This design was run with modified .lib files in place of the original ASAP7 PDK's. Gate delays, capacitances and power were changed (see the excerpt below), so these are not the results of the original ASAP7. The PDK's .lef, .gds and wire RC files are unchanged.

### src/rtl/riscv_lsu.sv
// riscv_lsu: RV32 load/store unit in front of a word-organised data memory.
// Optional macro MISALIGN_TRAP_EN: report misaligned accesses instead of aligning them.
module riscv_lsu #(
    parameter int DATA_WIDTH = 32,
    parameter int ADDR_WIDTH = 15
) (
    input  logic                  i_clk,
    input  logic                  i_reset,
    input  logic                  i_req_valid,
    output logic                  o_req_ready,
    input  logic [31:0]           i_inst,
    input  logic [31:0]           i_addr,
    input  logic [DATA_WIDTH-1:0] i_wdata,
    output logic                  o_mem_wen,
    output logic [ADDR_WIDTH-1:0] o_mem_addr,
    output logic [DATA_WIDTH-1:0] o_mem_wdata,
    input  logic [DATA_WIDTH-1:0] i_mem_rdata,
    output logic                  o_rsp_valid,
    output logic [DATA_WIDTH-1:0] o_rsp_data,
    output logic                  o_rsp_err
);
    localparam int AW = ADDR_WIDTH + 2;
    localparam logic [6:0] OP_LOAD  = 7'b0000011;
    localparam logic [6:0] OP_STORE = 7'b0100011;

    typedef enum logic [1:0] {S_IDLE, S_READ, S_WRITE, S_RESP} state_t;
    typedef enum logic [1:0] {SZ_B, SZ_H, SZ_W} size_t;

    state_t                r_state;
    state_t                w_next;
    logic [AW-1:0]         r_addr;
    logic [DATA_WIDTH-1:0] r_wdata;
    logic [DATA_WIDTH-1:0] r_old;
    logic [2:0]            r_funct3;
    size_t                 r_size;
    logic                  r_load;
    logic [DATA_WIDTH-1:0] r_rsp_data;
    logic                  r_rsp_err;

    logic                  w_accept;
    logic                  w_is_load;
    logic                  w_is_store;
    logic                  w_mis;
    size_t                 w_size;
    logic [AW-1:0]         w_addr_al;
    logic [7:0]            w_byte;
    logic [15:0]           w_half;
    logic [DATA_WIDTH-1:0] w_ld_ext;
    logic [DATA_WIDTH-1:0] w_merge;
    logic                  w_unused;

    assign w_unused   = ^{i_inst[31:15], i_inst[11:7], i_addr[31:AW]};
    assign w_is_load  = (i_inst[6:0] == OP_LOAD);
    assign w_is_store = (i_inst[6:0] == OP_STORE);
    assign w_accept   = i_req_valid && o_req_ready;

    always_comb begin
        w_size = SZ_W;
        case (i_inst[13:12])
            2'b00:   w_size = SZ_B;
            2'b01:   w_size = SZ_H;
            default: w_size = SZ_W;
        endcase
    end

`ifdef MISALIGN_TRAP_EN
    assign w_mis = (w_is_load || w_is_store) &&
                   (((w_size == SZ_H) && i_addr[0]) ||
                    ((w_size == SZ_W) && (i_addr[1:0] != 2'b00)));
    assign w_addr_al = i_addr[AW-1:0];
`else
    // Misaligned requests are silently pulled down to natural alignment.
    assign w_mis = 1'b0;
    assign w_addr_al = {i_addr[AW-1:2],
                        (w_size == SZ_W) ? 1'b0 : i_addr[1],
                        (w_size == SZ_B) ? i_addr[0] : 1'b0};
`endif

    assign w_byte = i_mem_rdata[{r_addr[1:0], 3'b000} +: 8];
    assign w_half = i_mem_rdata[{r_addr[1], 4'b0000} +: 16];

    always_comb begin
        w_ld_ext = i_mem_rdata;
        case (r_funct3)
            3'b000:  w_ld_ext = {{24{w_byte[7]}}, w_byte};
            3'b100:  w_ld_ext = {24'd0, w_byte};
            3'b001:  w_ld_ext = {{16{w_half[15]}}, w_half};
            3'b101:  w_ld_ext = {16'd0, w_half};
            default: w_ld_ext = i_mem_rdata;
        endcase
    end

    // Sub-word stores overlay the new lane onto the word captured in READ.
    always_comb begin
        w_merge = r_old;
        case (r_size)
            SZ_B:    w_merge[{r_addr[1:0], 3'b000} +: 8] = r_wdata[7:0];
            SZ_H:    w_merge[{r_addr[1], 4'b0000} +: 16] = r_wdata[15:0];
            default: w_merge = r_wdata;
        endcase
    end

    always_ff @(posedge i_clk) begin
        if (i_reset) r_state <= S_IDLE;
        else         r_state <= w_next;
    end

    always_comb begin
        w_next      = r_state;
        o_req_ready = 1'b0;
        o_mem_wen   = 1'b0;
        o_mem_wdata = '0;
        o_rsp_valid = 1'b0;
        unique case (r_state)
            S_IDLE: begin
                o_req_ready = 1'b1;
                if (i_req_valid) begin
                    if (!(w_is_load || w_is_store) || w_mis)
                        w_next = S_RESP;
                    else if (w_is_store && (w_size == SZ_W))
                        w_next = S_WRITE;
                    else
                        w_next = S_READ;
                end
            end
            S_READ:  w_next = r_load ? S_RESP : S_WRITE;
            S_WRITE: begin
                o_mem_wen   = 1'b1;
                o_mem_wdata = w_merge;
                w_next      = S_RESP;
            end
            S_RESP: begin
                o_rsp_valid = 1'b1;
                w_next      = S_IDLE;
            end
            default: w_next = S_IDLE;
        endcase
    end

    always_ff @(posedge i_clk) begin
        if (i_reset) begin
            r_addr     <= '0;
            r_wdata    <= '0;
            r_old      <= '0;
            r_funct3   <= '0;
            r_size     <= SZ_B;
            r_load     <= 1'b0;
            r_rsp_data <= '0;
            r_rsp_err  <= 1'b0;
        end else begin
            if (w_accept) begin
                r_addr   <= w_addr_al;
                r_wdata  <= i_wdata;
                r_funct3 <= i_inst[14:12];
                r_size   <= w_size;
                r_load   <= w_is_load;
            end
            if (r_state == S_READ) r_old <= i_mem_rdata;
            if ((w_next == S_RESP) && (r_state != S_RESP)) begin
                r_rsp_data <= ((r_state == S_READ) && r_load) ? w_ld_ext : '0;
                r_rsp_err  <= (r_state == S_IDLE) && w_mis;
            end
        end
    end

    assign o_mem_addr = r_addr[AW-1:2];
    assign o_rsp_data = r_rsp_data;
    assign o_rsp_err  = r_rsp_err;

endmodule

### config.mk
export PLATFORM = asap7
export DESIGN_NAME = riscv_lsu
export DESIGN_NICKNAME = d
export VERILOG_FILES = /design/src/rtl/riscv_lsu.sv
export SDC_FILE = /design/constraint.sdc
export NUM_CORES = 1
export LEC_CHECK = 0
export ABC_AREA = 1
export ABC_CLOCK_PERIOD_IN_PS = 200
export BC_NLDM_LIB_FILES = /design/modified/asap7sc7p5t_AO_RVT_FF_nldm_211120.lib /design/modified/asap7sc7p5t_INVBUF_RVT_FF_nldm_220122.lib /design/modified/asap7sc7p5t_OA_RVT_FF_nldm_211120.lib /design/modified/asap7sc7p5t_SIMPLE_RVT_FF_nldm_211120.lib /design/modified/asap7sc7p5t_SEQ_RVT_FF_nldm_220123.lib
export CELL_PAD_IN_SITES_DETAIL_PLACEMENT = 1
export CELL_PAD_IN_SITES_GLOBAL_PLACEMENT = 1
export CORE_AREA = 1 1 22.4 22.6
export CORNER = BC
export CTS_CLUSTER_DIAMETER = 15
export DETAILED_ROUTE_END_ITERATION = 10
export DIE_AREA = 0 0 23.4 23.6
export DONT_BUFFER_PORTS = 1
export PLACE_DENSITY_LB_ADDON = 0.08
export REMOVE_ABC_BUFFERS = 1
export SLEW_MARGIN = 20
export SYNTH_ARGS = -nofsm -noshare
export SYNTH_HDL_FRONTEND = slang
export SYNTH_SLANG_ARGS = --single-unit
### constraint.sdc
# times in ps, capacitances in fF
create_clock -name i_clk -period 200 [get_ports i_clk]
set_clock_uncertainty 20 [all_clocks]
set_input_delay 10 -clock i_clk [delete_from_list [all_inputs] [get_ports i_clk]]
set_output_delay 10 -clock i_clk [all_outputs]
set_load 2 [all_outputs]
### asap7_excerpts/config.mk
# Excerpt of asap7/config.mk
# A value set with ?= is a default, which the design's own settings replace.
export DONT_USE_CELLS          = *x1p*_ASAP7* *xp*_ASAP7*
export DONT_USE_CELLS          += SDF* ICG*
export MIN_ROUTING_LAYER       ?= M2
export MIN_CLK_ROUTING_LAYER   ?= M4
export MAX_ROUTING_LAYER       ?= M7
### asap7_excerpts/tech.lef
# Excerpt of asap7/lef/asap7_tech_1x_201209.lef
LAYER M2
  TYPE ROUTING ;
  DIRECTION HORIZONTAL ;
  WIDTH 0.018 ;
  PITCH 0.045 0.036 ;
END M2
LAYER M3
  TYPE ROUTING ;
  DIRECTION VERTICAL ;
  PITCH 0.036 ;
  WIDTH 0.018 ;
END M3
LAYER M4
  TYPE ROUTING ;
  DIRECTION HORIZONTAL ;
  PITCH 0.048 ;
  WIDTH 0.024 ;
END M4
LAYER M5
  TYPE ROUTING ;
  DIRECTION VERTICAL ;
  PITCH 0.048 ;
  WIDTH 0.024 ;
END M5
LAYER M6
  TYPE ROUTING ;
  DIRECTION HORIZONTAL ;
  PITCH 0.064 ;
  WIDTH 0.032 ;
END M6
LAYER M7
  TYPE ROUTING ;
  DIRECTION VERTICAL ;
  PITCH 0.064 ;
  WIDTH 0.032 ;
  TYPE ROUTING ;
  DIRECTION VERTICAL ;
END M7
# Excerpt of asap7/lef/asap7sc7p5t_28_R_1x_220121a.lef
SITE asap7sc7p5t
  CLASS CORE ;
  SIZE 0.054 BY 0.270 ;
END asap7sc7p5t
### asap7_excerpts/setRC.tcl
# Excerpt of asap7/setRC.tcl
# kohm/um and fF/um, for estimates until the routed wires are extracted.
set_layer_rc -layer M2 -resistance 4.62311E-02 -capacitance 1.84542E-01
set_layer_rc -layer M3 -resistance 3.63251E-02 -capacitance 1.53955E-01
set_layer_rc -layer M4 -resistance 2.03083E-02 -capacitance 1.89434E-01
set_layer_rc -layer M5 -resistance 1.93005E-02 -capacitance 1.71593E-01
set_layer_rc -layer M6 -resistance 1.18619E-02 -capacitance 1.76146E-01
set_layer_rc -layer M7 -resistance 1.25311E-02 -capacitance 1.47030E-01
set_wire_rc -signal -resistance 3.23151E-02 -capacitance 1.73323E-01
set_wire_rc -clock -resistance 5.13971E-02 -capacitance 1.44549E-01
### asap7_excerpts/modified/cells.lib
/* modified .lib (not the original values) */
/* An excerpt, not the whole library; the values are the modified ones that the flow read. It holds,
   for a selection of cell families, the type with the most total area after synthesis (run 1). It
   also covers part of the worst setup path after synthesis (run 1). Some of that path's arcs have
   their delay table, with only the index points near the path's slews and loads. Of an arc's
   conditions, only those that set its delay on the path are kept. Further tables are examples, with
   their first few index points only. Units and nominal conditions, the same in each file, are given
   once. Other cells, attributes and tables are omitted. */
/* /design/modified/asap7sc7p5t_AO_RVT_FF_nldm_211120.lib (modified) */
library (asap7sc7p5t_AO_RVT_FF_nldm_211120) {
  delay_model : table_lookup;
  capacitive_load_unit (1,ff);
  leakage_power_unit : "1pW";
  time_unit : "1ps";
  voltage_unit : "1V";
  nom_voltage : 0.77;
  lu_table_template (delay_template_7x7_x1) {
    variable_1 : input_net_transition;
    variable_2 : total_output_net_capacitance;
  }
  cell (AOI21x1_ASAP7_75t_R) {
    area : 0.11664;
    leakage_power () {
      value : 56.5548;
    }
    pin (Y) {
      direction : output;
      function : "(!A1 * !B) + (!A2 * !B)";
      timing () {
        related_pin : "A2";
        timing_sense : negative_unate;
        timing_type : combinational;
        cell_rise (delay_template_7x7_x1) {
          index_1 ("10, 20");
          index_2 ("0.36, 0.72, 1.44");
          values ( \
            "8.30914, 9.38974, 11.4092", \
            "10.0526, 11.3254, 13.6587" \
          );
        }
      }
    }
    pin (A1) {
      direction : input;
      capacitance : 1.05382;
    }
    pin (A2) {
      direction : input;
      capacitance : 0.926304;
    }
    pin (B) {
      direction : input;
      capacitance : 1.05538;
    }
  }
}
/* /design/modified/asap7sc7p5t_INVBUF_RVT_FF_nldm_220122.lib (modified) */
library (asap7sc7p5t_INVBUF_RVT_FF_nldm_211120) {
  lu_table_template (delay_template_7x7_x1) {
    variable_1 : input_net_transition;
    variable_2 : total_output_net_capacitance;
  }
  power_lut_template (power_template_7x7_x1) {
    variable_1 : input_transition_time;
    variable_2 : total_output_net_capacitance;
  }
  cell (BUFx2_ASAP7_75t_R) {
    area : 0.0729;
    leakage_power () {
      value : 87.8484;
    }
    pin (Y) {
      direction : output;
      function : "A";
      timing () {
        related_pin : "A";
        timing_sense : positive_unate;
        timing_type : combinational;
        cell_rise (delay_template_7x7_x1) {
          index_1 ("20, 40");
          index_2 ("5.76, 11.52");
          values ( \
            "20.4393, 27.1883", \
            "23.7429, 30.5563" \
          );
        }
      }
      internal_power () {
        related_pin : "A";
        rise_power (power_template_7x7_x1) {
          index_1 ("5, 10, 20");
          index_2 ("1.44, 2.88");
          values ( \
            "0.187005, 0.195539", \
            "0.181407, 0.188838", \
            "0.176655, 0.181846" \
          );
        }
      }
    }
    pin (A) {
      direction : input;
      capacitance : 0.507797;
    }
  }
  cell (INVx1_ASAP7_75t_R) {
    area : 0.04374;
    leakage_power () {
      value : 34.8993;
    }
    pin (Y) {
      direction : output;
      function : "!A";
    }
    pin (A) {
      direction : input;
      capacitance : 0.492276;
    }
  }
  cell (INVx2_ASAP7_75t_R) {
    area : 0.05832;
    pin (Y) {
      direction : output;
      function : "!A";
      timing () {
        related_pin : "A";
        timing_sense : negative_unate;
        timing_type : combinational;
        cell_rise (delay_template_7x7_x1) {
          index_1 ("40, 80");
          index_2 ("1.44, 2.88");
          values ( \
            "10.7584, 14.6521", \
            "14.4476, 19.7609" \
          );
        }
      }
    }
    pin (A) {
      direction : input;
      capacitance : 0.950724;
    }
  }
}
/* /design/modified/asap7sc7p5t_OA_RVT_FF_nldm_211120.lib (modified) */
library (asap7sc7p5t_OA_RVT_FF_nldm_211120) {
  lu_table_template (delay_template_7x7_x1) {
    variable_1 : input_net_transition;
    variable_2 : total_output_net_capacitance;
  }
  power_lut_template (power_template_7x7_x1) {
    variable_1 : input_transition_time;
    variable_2 : total_output_net_capacitance;
  }
  cell (OAI21x1_ASAP7_75t_R) {
    area : 0.11664;
    leakage_power () {
      value : 85.1644;
    }
    pin (Y) {
      direction : output;
      function : "(!A1 * !A2) + (!B)";
      timing () {
        related_pin : "B";
        timing_sense : negative_unate;
        timing_type : combinational;
        when : "(!A1 * A2)";
        cell_fall (delay_template_7x7_x1) {
          index_1 ("20, 40");
          index_2 ("0.72, 1.44");
          values ( \
            "9.28314, 11.2693", \
            "11.621, 14.214" \
          );
        }
      }
      internal_power () {
        related_pin : "B";
        when : "(!A1 * A2)";
        rise_power (power_template_7x7_x1) {
          index_1 ("5, 10, 20");
          index_2 ("0.72, 1.44");
          values ( \
            "0.443848, 0.45243", \
            "0.433566, 0.438744", \
            "0.433688, 0.437619" \
          );
        }
      }
    }
    pin (A1) {
      direction : input;
      capacitance : 0.904623;
    }
    pin (A2) {
      direction : input;
      capacitance : 0.787612;
    }
    pin (B) {
      direction : input;
      capacitance : 1.00659;
    }
  }
}
/* /design/modified/asap7sc7p5t_SIMPLE_RVT_FF_nldm_211120.lib (modified) */
library (asap7sc7p5t_SIMPLE_RVT_FF_nldm_250407) {
  lu_table_template (delay_template_7x7) {
    variable_1 : input_net_transition;
    variable_2 : total_output_net_capacitance;
  }
  cell (AND3x1_ASAP7_75t_R) {
    area : 0.08748;
    cell_leakage_power : 77.3788;
    leakage_power () {
      value : 77.3788;
    }
    pin (Y) {
      direction : output;
      function : "(A * B * C)";
      timing () {
        related_pin : "A";
        timing_sense : positive_unate;
        timing_type : combinational;
        cell_rise (delay_template_7x7) {
          index_1 ("5, 10");
          index_2 ("0.72, 1.44");
          values ( \
            "22.1275, 25.7238", \
            "23.8915, 27.4678" \
          );
        }
      }
    }
    pin (A) {
      direction : input;
      capacitance : 0.483458;
    }
    pin (B) {
      direction : input;
      capacitance : 0.453211;
    }
    pin (C) {
      direction : input;
      capacitance : 0.477609;
    }
  }
  cell (NAND2x1_ASAP7_75t_R) {
    area : 0.08748;
    cell_leakage_power : 81.0553;
    leakage_power () {
      value : 81.0553;
    }
    pin (Y) {
      direction : output;
      function : "(!A) + (!B)";
      timing () {
        related_pin : "B";
        timing_sense : negative_unate;
        timing_type : combinational;
        cell_fall (delay_template_7x7) {
          index_1 ("5, 10, 20");
          index_2 ("0.72, 1.44");
          values ( \
            "5.94316, 7.73328", \
            "7.27108, 9.41481", \
            "8.80597, 11.6516" \
          );
        }
      }
    }
    pin (A) {
      direction : input;
      capacitance : 1.13293;
    }
    pin (B) {
      direction : input;
      capacitance : 1.13458;
    }
  }
  cell (NOR2x1_ASAP7_75t_R) {
    area : 0.08748;
    cell_leakage_power : 45.8729;
    leakage_power () {
      value : 45.8729;
    }
    pin (Y) {
      direction : output;
      function : "(!A * !B)";
      timing () {
        related_pin : "B";
        timing_sense : negative_unate;
        timing_type : combinational;
        cell_rise (delay_template_7x7) {
          index_1 ("5, 10, 20");
          index_2 ("1.44, 2.88, 5.76");
          values ( \
            "7.53861, 11.1341, 18.1913", \
            "8.95859, 12.5834, 19.667", \
            "11.3074, 15.55, 22.6687" \
          );
        }
      }
    }
    pin (A) {
      direction : input;
      capacitance : 1.12212;
    }
    pin (B) {
      direction : input;
      capacitance : 1.13732;
    }
  }
  cell (OR2x2_ASAP7_75t_R) {
    area : 0.08748;
    cell_leakage_power : 164.47;
    leakage_power () {
      value : 164.47;
    }
    pin (Y) {
      direction : output;
      function : "(A) + (B)";
      timing () {
        related_pin : "A";
        timing_sense : positive_unate;
        timing_type : combinational;
        cell_rise (delay_template_7x7) {
          index_1 ("5, 10, 20");
          index_2 ("1.44, 2.88");
          values ( \
            "10.2843, 11.9801", \
            "11.408, 13.0994", \
            "13.5258, 15.2172" \
          );
        }
      }
    }
    pin (A) {
      direction : input;
      capacitance : 0.430589;
    }
    pin (B) {
      direction : input;
      capacitance : 0.429032;
    }
  }
  cell (TIELOx1_ASAP7_75t_R) {
    area : 0.04374;
    cell_leakage_power : 1.90397;
    leakage_power () {
      value : 1.90397;
    }
    pin (L) {
      direction : output;
      function : "0";
    }
  }
}
/* /design/modified/asap7sc7p5t_SEQ_RVT_FF_nldm_220123.lib (modified) */
library (asap7sc7p5t_SEQ_RVT_FF_nldm_220123) {
  lu_table_template (delay_template_7x7) {
    variable_1 : input_net_transition;
    variable_2 : total_output_net_capacitance;
  }
  power_lut_template (passive_power_template_7x1) {
    variable_1 : input_transition_time;
  }
  cell (DFFHQNx1_ASAP7_75t_R) {
    area : 0.2916;
    leakage_power () {
      value : 180.838;
    }
    pin (QN) {
      direction : output;
      function : "IQN";
      timing () {
        related_pin : "CLK";
        timing_sense : non_unate;
        timing_type : rising_edge;
        cell_fall (delay_template_7x7) {
          index_1 ("5, 10");
          index_2 ("2.88, 5.76, 11.52");
          values ( \
            "54.0352, 65.5532, 84.764", \
            "56.0235, 67.5402, 86.732" \
          );
        }
      }
    }
    pin (CLK) {
      direction : input;
      capacitance : 0.52723;
      internal_power () {
        when : "(!D * !QN)";
        fall_power (passive_power_template_7x1) {
          index_1 ("5, 10, 20");
          values ( \
            "0.744537, 0.738527, 0.733178" \
          );
        }
      }
    }
    pin (D) {
      direction : input;
      capacitance : 0.627563;
    }
    ff (IQN,IQNN) {
      clocked_on : "CLK";
      next_state : "!D";
    }
  }
}
Results with the modified .lib:
**Cells and area after synthesis (run 1), for the excerpt's cell types**

Cells by type:

| cell | count | total area (um2) |
|---|---|---|
| DFFHQNx1 | 120 | 34.992 |
| BUFx2 | 153 | 11.154 |
| OAI21x1 | 83 | 9.681 |
| AOI21x1 | 62 | 7.232 |
| INVx1 | 152 | 6.648 |
| NAND2x1 | 69 | 6.036 |
| NOR2x1 | 38 | 3.324 |
| AND3x1 | 4 | 0.350 |
| INVx2 | 6 | 0.350 |
| OR2x2 | 4 | 0.350 |
| TIELOx1 | 1 | 0.044 |
| types not in the excerpt (15) | 296 | 32.834 |
| all cells | 988 | 112.995 |

**Slew, load and delay along the worst setup path after synthesis (run 1)**

OpenSTA, ideal clock, no wires.

- Path kind: register -> register
- Launch clock arrival: 0.0 ps

Arc by arc:

| cell | timing arc | transitions | slew at the input (ps) | output load (fF) | cell delay (ps) |
|---|---|---|---|---|---|
| DFFHQNx1 | CLK to QN | rise to fall | 0.0 | 4.42 | 58.2 |
| INVx2 | A to Y | fall to rise | 41.5 | 2.78 | 14.6 |
| NAND2x1 | B to Y | rise to fall | 17.6 | 1.30 | 10.6 |
| BUFx2 | A to Y | fall to fall | 13.6 | 8.03 | 21.6 |
| NOR2x1 | B to Y | fall to rise | 19.8 | 3.54 | 17.1 |
| BUFx2 | A to Y | rise to rise | 25.1 | 10.06 | 26.3 |
| OAI21x1 | B to Y | rise to fall | 28.5 | 0.93 | 10.9 |
| AOI21x1 | A2 to Y | fall to rise | 13.0 | 0.63 | 9.7 |

- Arrival: 169.1 ps
- Data required time: 161.4 ps
- Path slack: -7.7 ps

Results with the modified .lib:
==> flow_summary.ini, run 1 <==
[logic_synthesis]
yosysTopAreaCellShare_pct = 31.0
synth_most_common_cell = BUFx2
ys_seq_area_share_pct = 31.0
netlist_top_cells_area = DFFHQNx1 (31%), BUFx2 (9.9%), OAI21x1 (8.6%), OA211x2 (8.4%), AOI21x1 (6.4%)
synth_comb_area_leader = compound AO/OA/AOI/OAI gates
synth_commonest_cells = BUFx2 (153), INVx1 (152), DFFHQNx1 (120)
ys_ff_latch = 120
synth_warnings = 1
synth-simple-area-share_pct = 9.72
synth_compound_area_share_pct = 41.3
syn_area_per_cell_um2 = 0.114
yosys_most_used_dff = DFFHQNx1
synth_xor_area_share_pct = 0
synthAdderAreaFrac_pct = 0
syn-cell-area_um2 = 113
synth_cell_types = 26
synth_area_leader_cell = DFFHQNx1
synth_cells = 988
async_flop_share_pct = 0

[layout]
nFillCells = 2810
multi_input_area_um2 = 59.2
area_delta_synth_final_pct = 48.3
register_area_um2 = 35.0
drive_gt1_share_pct = 58.3
final_util_pct = 36.8
antenna_cells = 0
finalNetCount = 1583

[timing]
setup_violations = 121
hold_violations = 64
worst_pin_slew_ps = 116
finalWorstSetupSlack_ps = -61.8
maxSlewViolCount = 0
max_freq_ghz = 3.82
post-route-period-util_pct = 131
whs_ps = -30.1
grt_setup_unrepaired = yes
slew_headroom_pct = 63.7
period_minus_slack_ps = 262

[flow_run]
maxCapViolations = 0

[placement]
gp_congestion = 0.565
numPortBuffers = 0
dp_slack_ps = -5.99
place_hpwl_um = 2680

[floorplanning]
rows = 79
fp.dieArea_um2 = 552
io_pins = 214
die_h_um = 23.6
die_w_um = 23.4
coreArea_um2 = 455
start_util_pct = 24.8

[critical_path]
cpMaxStageDelayCell = DFFHQNx2
crit_path_start_kind = flip-flop
critPathKind = reg2out
cp.required_ps = 170
cp_data_arrival_time_ps = 232
worstPathCellList = INVx2, BUFx6f, NOR2x2, NOR2x1, BUFx6f, OA21x2, OA21x2
cp_top_family = flip-flops
worstSetupEndpointType = output port
max_stage_delay_ps = 59
critPathMaxFanout = 7
cp.buffers_inverters = 3

[grt]
grt_pass1_vias = 9093
grt_max_degree = 84
grt_pass1_wl_um = 5410
grt-ovfl-total = 0
track_usage_pct = 8.01

[worst_hold_path]
hold_class = in2reg

[cts]
cts.clk_slew.worst_paths_ps = 9
cts.sinks = 120
cts_buffers = 17
root_buffer = BUFx8
cts_tree = done
cts_buffer_depth = 2
clk_latency_ps = 65
htreeDepth = 4

[power]
power_mw = 3.88
ir_drop_uv = 8260
p_per_area_mw_per_mm2 = 23200
p_leak_nw = 114

[routing]
first_pass_iters = 4
wl_m4_um = 248
drt_iter0_markers = 188
dr_total_vias = 10400
drcViolationCount = 0
via_per_inst = 6.41
drt-m2-wl_um = 1660
routedWlPerCell_um = 2.52
wl_um = 4090
wl_m3_um = 2040
ant_nets = 0

[status]
violations = hold timing, setup timing
status = complete, but fails checks
[report_power, final]
part	internal, mW	switching [mW]	total [mW]
Combinational	0.729	0.702	1.43
Clock	0.869	0.454	1.32
Sequential	1.08	0.0477	1.13
Total	2.68	1.20	3.88
[through the flow]
stage          hold slack [ps]  instances  TNS, ps  cell area, um^2
3_3_place_gp             -11.4       1059    -31.4              114
6_report                 -30.1       1623    -3637              168
3_5_place_dp             -10.6       1059    -78.6              114
2_1_floorplan            -17.6        819   -26984             99.9
4_1_cts                  -54.8       1329    -1784              142
5_1_grt                  -31.5       1623    -4341              168
[worst min-delay path: cells and delay by family]
family,cells,cell delay (ps)
buffers and inverters,3,29
AOI/OAI and AO/OA,1,20
[final cells by class]
class | instances | share of cell area (%)
timing repair buffer | 614 | 31.8
clock buffer | 28 | 4.40
inverter | 161 | 4.58
tap | 158 | 2.75
tie | 1 | 0.0261
multi-input combinational | 537 | 35.3
clock inverter | 4 | 0.174
sequential | 120 | 20.9
[flip-flops by register name (all words and copies together), names as in the netlist]
name        flops
o_rsp_data     32
r_old          32
r_wdata        32
r_addr         17
r_funct3        2
r_size          2
r_state         2
r_load          1
[cell families after synthesis]
| kind of cell | count (synthesis) |
|---|---|
| compound gates | 414 |
| flops | 120 |
| buf+inv | 330 |
| other cells | 1 |
| simple gates | 123 |
[layer usage]
metal / global-route usage, % / vias up / share of wire (%)
M1: - / 4128 / -
M2: 17.7 / 5706 / 41
M3: 16.1 / 451 / 50
M4: 2.56 / 117 / 6.1
M5: 2.56 / 0 / 3.4
M6: 0 / 0 / 0
M7: 0 / - / 0
[placed cells by master, fill, tap and decap left out, types with 2 or more instances in the layout]
cell / n
OA21x2: 59
OAI22x1: 24
NOR2x1: 30
AO21x1: 76
OA211x2: 81
NAND2x2: 20
INVx4: 4
AOI22x1: 27
DFFHQNx2: 2
NOR2x2: 9
BUFx3: 47
BUFx16f: 20
NAND2x1: 51
DFFHQNx1: 118
BUFx12f: 22
AND2x2: 2
BUFx4f: 7
INVx1: 132
OR2x2: 4
BUFx4: 3
BUFx2: 492
BUFx6f: 50
AOI21x1: 62
INVx2: 22
AND3x1: 4
OR4x1: 3
OAI21x1: 83
INVx3: 6
[final timing paths]
check	start	end	slack (ps)	cells past startpoint
max	r_addr[1]$_SDFFE_PP0P_	o_mem_wdata[6]	-62	7
min	i_wdata[17]	r_wdata[17]$_SDFFE_PP0P_	-30	4
max reg2reg	r_state[0]$_SDFF_PP0_	r_wdata[24]$_SDFFE_PP0P_	-33	11
min reg2reg	o_rsp_data[0]$_SDFFE_PP0P_	o_rsp_data[0]$_SDFFE_PP0P_	33	3
[repair_timing]
action	4_1_cts	5_1_grt
pin swaps	9	18
endpoints found under the setup margin	66	118
hold buffers	222	271
resized for setup	77	79
gates cloned	4	10
hold endpoints to repair	120	117
setup buffers	12	15
No activity file was read; power rests on OpenSTA's default activity.
==> run 2: changes to the inputs <==
ABC_AREA = default   (was 1)
CORE_AREA = 1 1 21.1 21.3   (was 1 1 22.4 22.6)
DIE_AREA = 0 0 22.1 22.3   (was 0 0 23.4 23.6)
Results with the modified .lib:
==> flow_summary.ini, run 2 <==
[critical_path]
worstSetupEndpointType = flip-flop
cp.required_ps = 226
reg2reg_depth = 10
cp_top_family = compound AO/OA/AOI/OAI gates
cpMaxStageDelayCell = DFFHQNx1
worstPathCellList = BUFx6f, BUFx3, BUFx6f, BUFx6f, BUFx12f, NAND2x2, OA211x2, NOR3x1, OA211x2, AO221x2
max_stage_delay_ps = 51
path_depth = 10
critPathKind = reg2reg
cp_data_arrival_time_ps = 276
cp.buffers_inverters = 5
critPathMaxFanout = 8
crit_path_start_kind = flip-flop
cp_common_cell = BUFx6f

[routing]
routedWlPerCell_um = 2.80
wl_m3_um = 1750
drt-m2-wl_um = 1520
highest_layer = M7
wl_m4_um = 295
dr_total_vias = 8912
drt_iter0_markers = 142
first_pass_iters = 4
drcViolationCount = 0
via_per_inst = 6.71
ant_nets = 0
wl_um = 3710

[logic_synthesis]
netlist_top_cells_area = DFFHQNx1 (35%), OA211x2 (14%), BUFx2 (12%), NAND2x1 (7.9%), OA21x2 (4.3%)
syn_area_per_cell_um2 = 0.122
async_flop_share_pct = 0
synth_commonest_cells = BUFx2 (157), DFFHQNx1 (120), OA211x2 (118)
ys_ff_latch = 120
synth_cell_types = 34
synth_warnings = 1
synth_cells = 813
yosysTopAreaCellShare_pct = 35.3
synth_area_leader_cell = DFFHQNx1
ys_seq_area_share_pct = 35.3
syn-cell-area_um2 = 99.1
synth_most_common_cell = BUFx2
yosys_most_used_dff = DFFHQNx1

[layout]
layout_common_cells = BUFx2 (407), DFFHQNx1 (120), OA211x2 (119)
area_delta_synth_final_pct = 41.4
fin_area_um2 = 140
final_util_pct = 35.0
antenna_cells = 0
fin_cells = 1328
final_common_cell = BUFx2
finalNetCount = 1299
drive_gt1_share_pct = 68.6

[placement]
gp_congestion = 0.545
place_hpwl_um = 2510
placed_area_um2 = 97.9
numPortBuffers = 0
dp_slack_ps = -27.1
dp_cells = 863

[timing]
setup_violations = 85
hold_violations = 47
worst_pin_slew_ps = 70.2
post-route-period-util_pct = 125
max_freq_ghz = 4.00
whs_ps = -28.8
slew_headroom_pct = 78.1
period_minus_slack_ps = 250
tns_ps = -2928
grt_setup_unrepaired = yes
finalWorstSetupSlack_ps = -49.9
maxSlewViolCount = 0

[cts]
clk_latency_ps = 53
cts_buffers = 17
root_buffer = BUFx4
cts_tree = done
cts.clk_slew.worst_paths_ps = 11
htreeDepth = 4
cts_buffer_depth = 2
cts.sinks = 120

[floorplanning]
fp.dieArea_um2 = 493
io_pins = 214
die_w_um = 22.1
rows = 74
start_util_pct = 24.7
coreArea_um2 = 400
die_h_um = 22.3

[status]
status = complete, but fails checks
violations = hold timing, setup timing

[grt]
grt-ovfl-total = 0
track_usage_pct = 8.57
grt_pass1_wl_um = 4990
grt_pass1_vias = 7657
grt_max_degree = 58

[flow_run]
maxCapViolations = 0

[worst_hold_path]
hold_class = in2reg
hold_path_depth = 4

[power]
p_leak_nw = 102
ir_drop_uv = 5400
power_mw = 3.03
p_per_area_mw_per_mm2 = 21600
## run 2: cell families (layout without fill, tap and decap cells)
kind of cell | Yosys count | count (layout) | share of synthesized area (%)
DFF | 120 | 120 | 35.3
other | 1 | 1 | 0.0442
buffers and inverters | 243 | 609 | 16.1
and+or+nand+nor | 184 | 184 | 16.8
AOI/OAI and AO/OA | 265 | 266 | 31.7
## run 2: power by group
| group | internal (mW) | switching (mW) | total [mW] |
|---|---|---|---|
| clock network | 0.582 | 0.401 | 0.983 |
| logic | 0.495 | 0.417 | 0.912 |
| registers | 1.06 | 0.0715 | 1.14 |
| total | 2.14 | 0.889 | 3.03 |
## run 2: final timing paths
path | start | to | slack, ps
worst max-delay path | r_addr[1]$_SDFFE_PP0P_ | o_rsp_data[26]$_SDFFE_PP0P_ | -50
worst min-delay path | i_wdata[1] | r_wdata[1]$_SDFFE_PP0P_ | -29
worst max register to register | r_addr[1]$_SDFFE_PP0P_ | o_rsp_data[26]$_SDFFE_PP0P_ | -50
worst min register to register | o_rsp_data[11]$_SDFFE_PP0P_ | o_rsp_data[11]$_SDFFE_PP0P_ | 22
## run 2: layout make-up
class / instances / area [um^2]
fillers: 2408 / 260
inverters: 78 / 3.69
well taps: 148 / 4.32
flip-flops and latches: 120 / 35.0
repair buffers: 500 / 41.0
multi-input cells: 450 / 50.5
clock buffers: 27 / 5.09
tie cells: 1 / 0.0437
clock inverters: 4 / 0.423
## run 2: repair_timing
item | 4_1_cts | 5_1_grt
resized for setup | 43 | 56
hold endpoints to repair | 120 | 120
setup endpoints to repair | 100 | 112
gates cloned | 5 | 4
pin swaps | 17 | 61
setup buffers | 11 | 12
hold buffers | 183 | 222
## run 2: per-layer routing
metal  GRT usage [%]  up-vias
M3              16.0      437
M1                 -     3426
M6                 0        2
M7                 0        -
M5              2.65        2
M4              3.85      144
M2              19.5     4901
## run 2: worst min-delay path, cell delays in order
cell and delay [ps]:
BUFx2 9, BUFx2 10, BUFx2 10, OA211x2 20
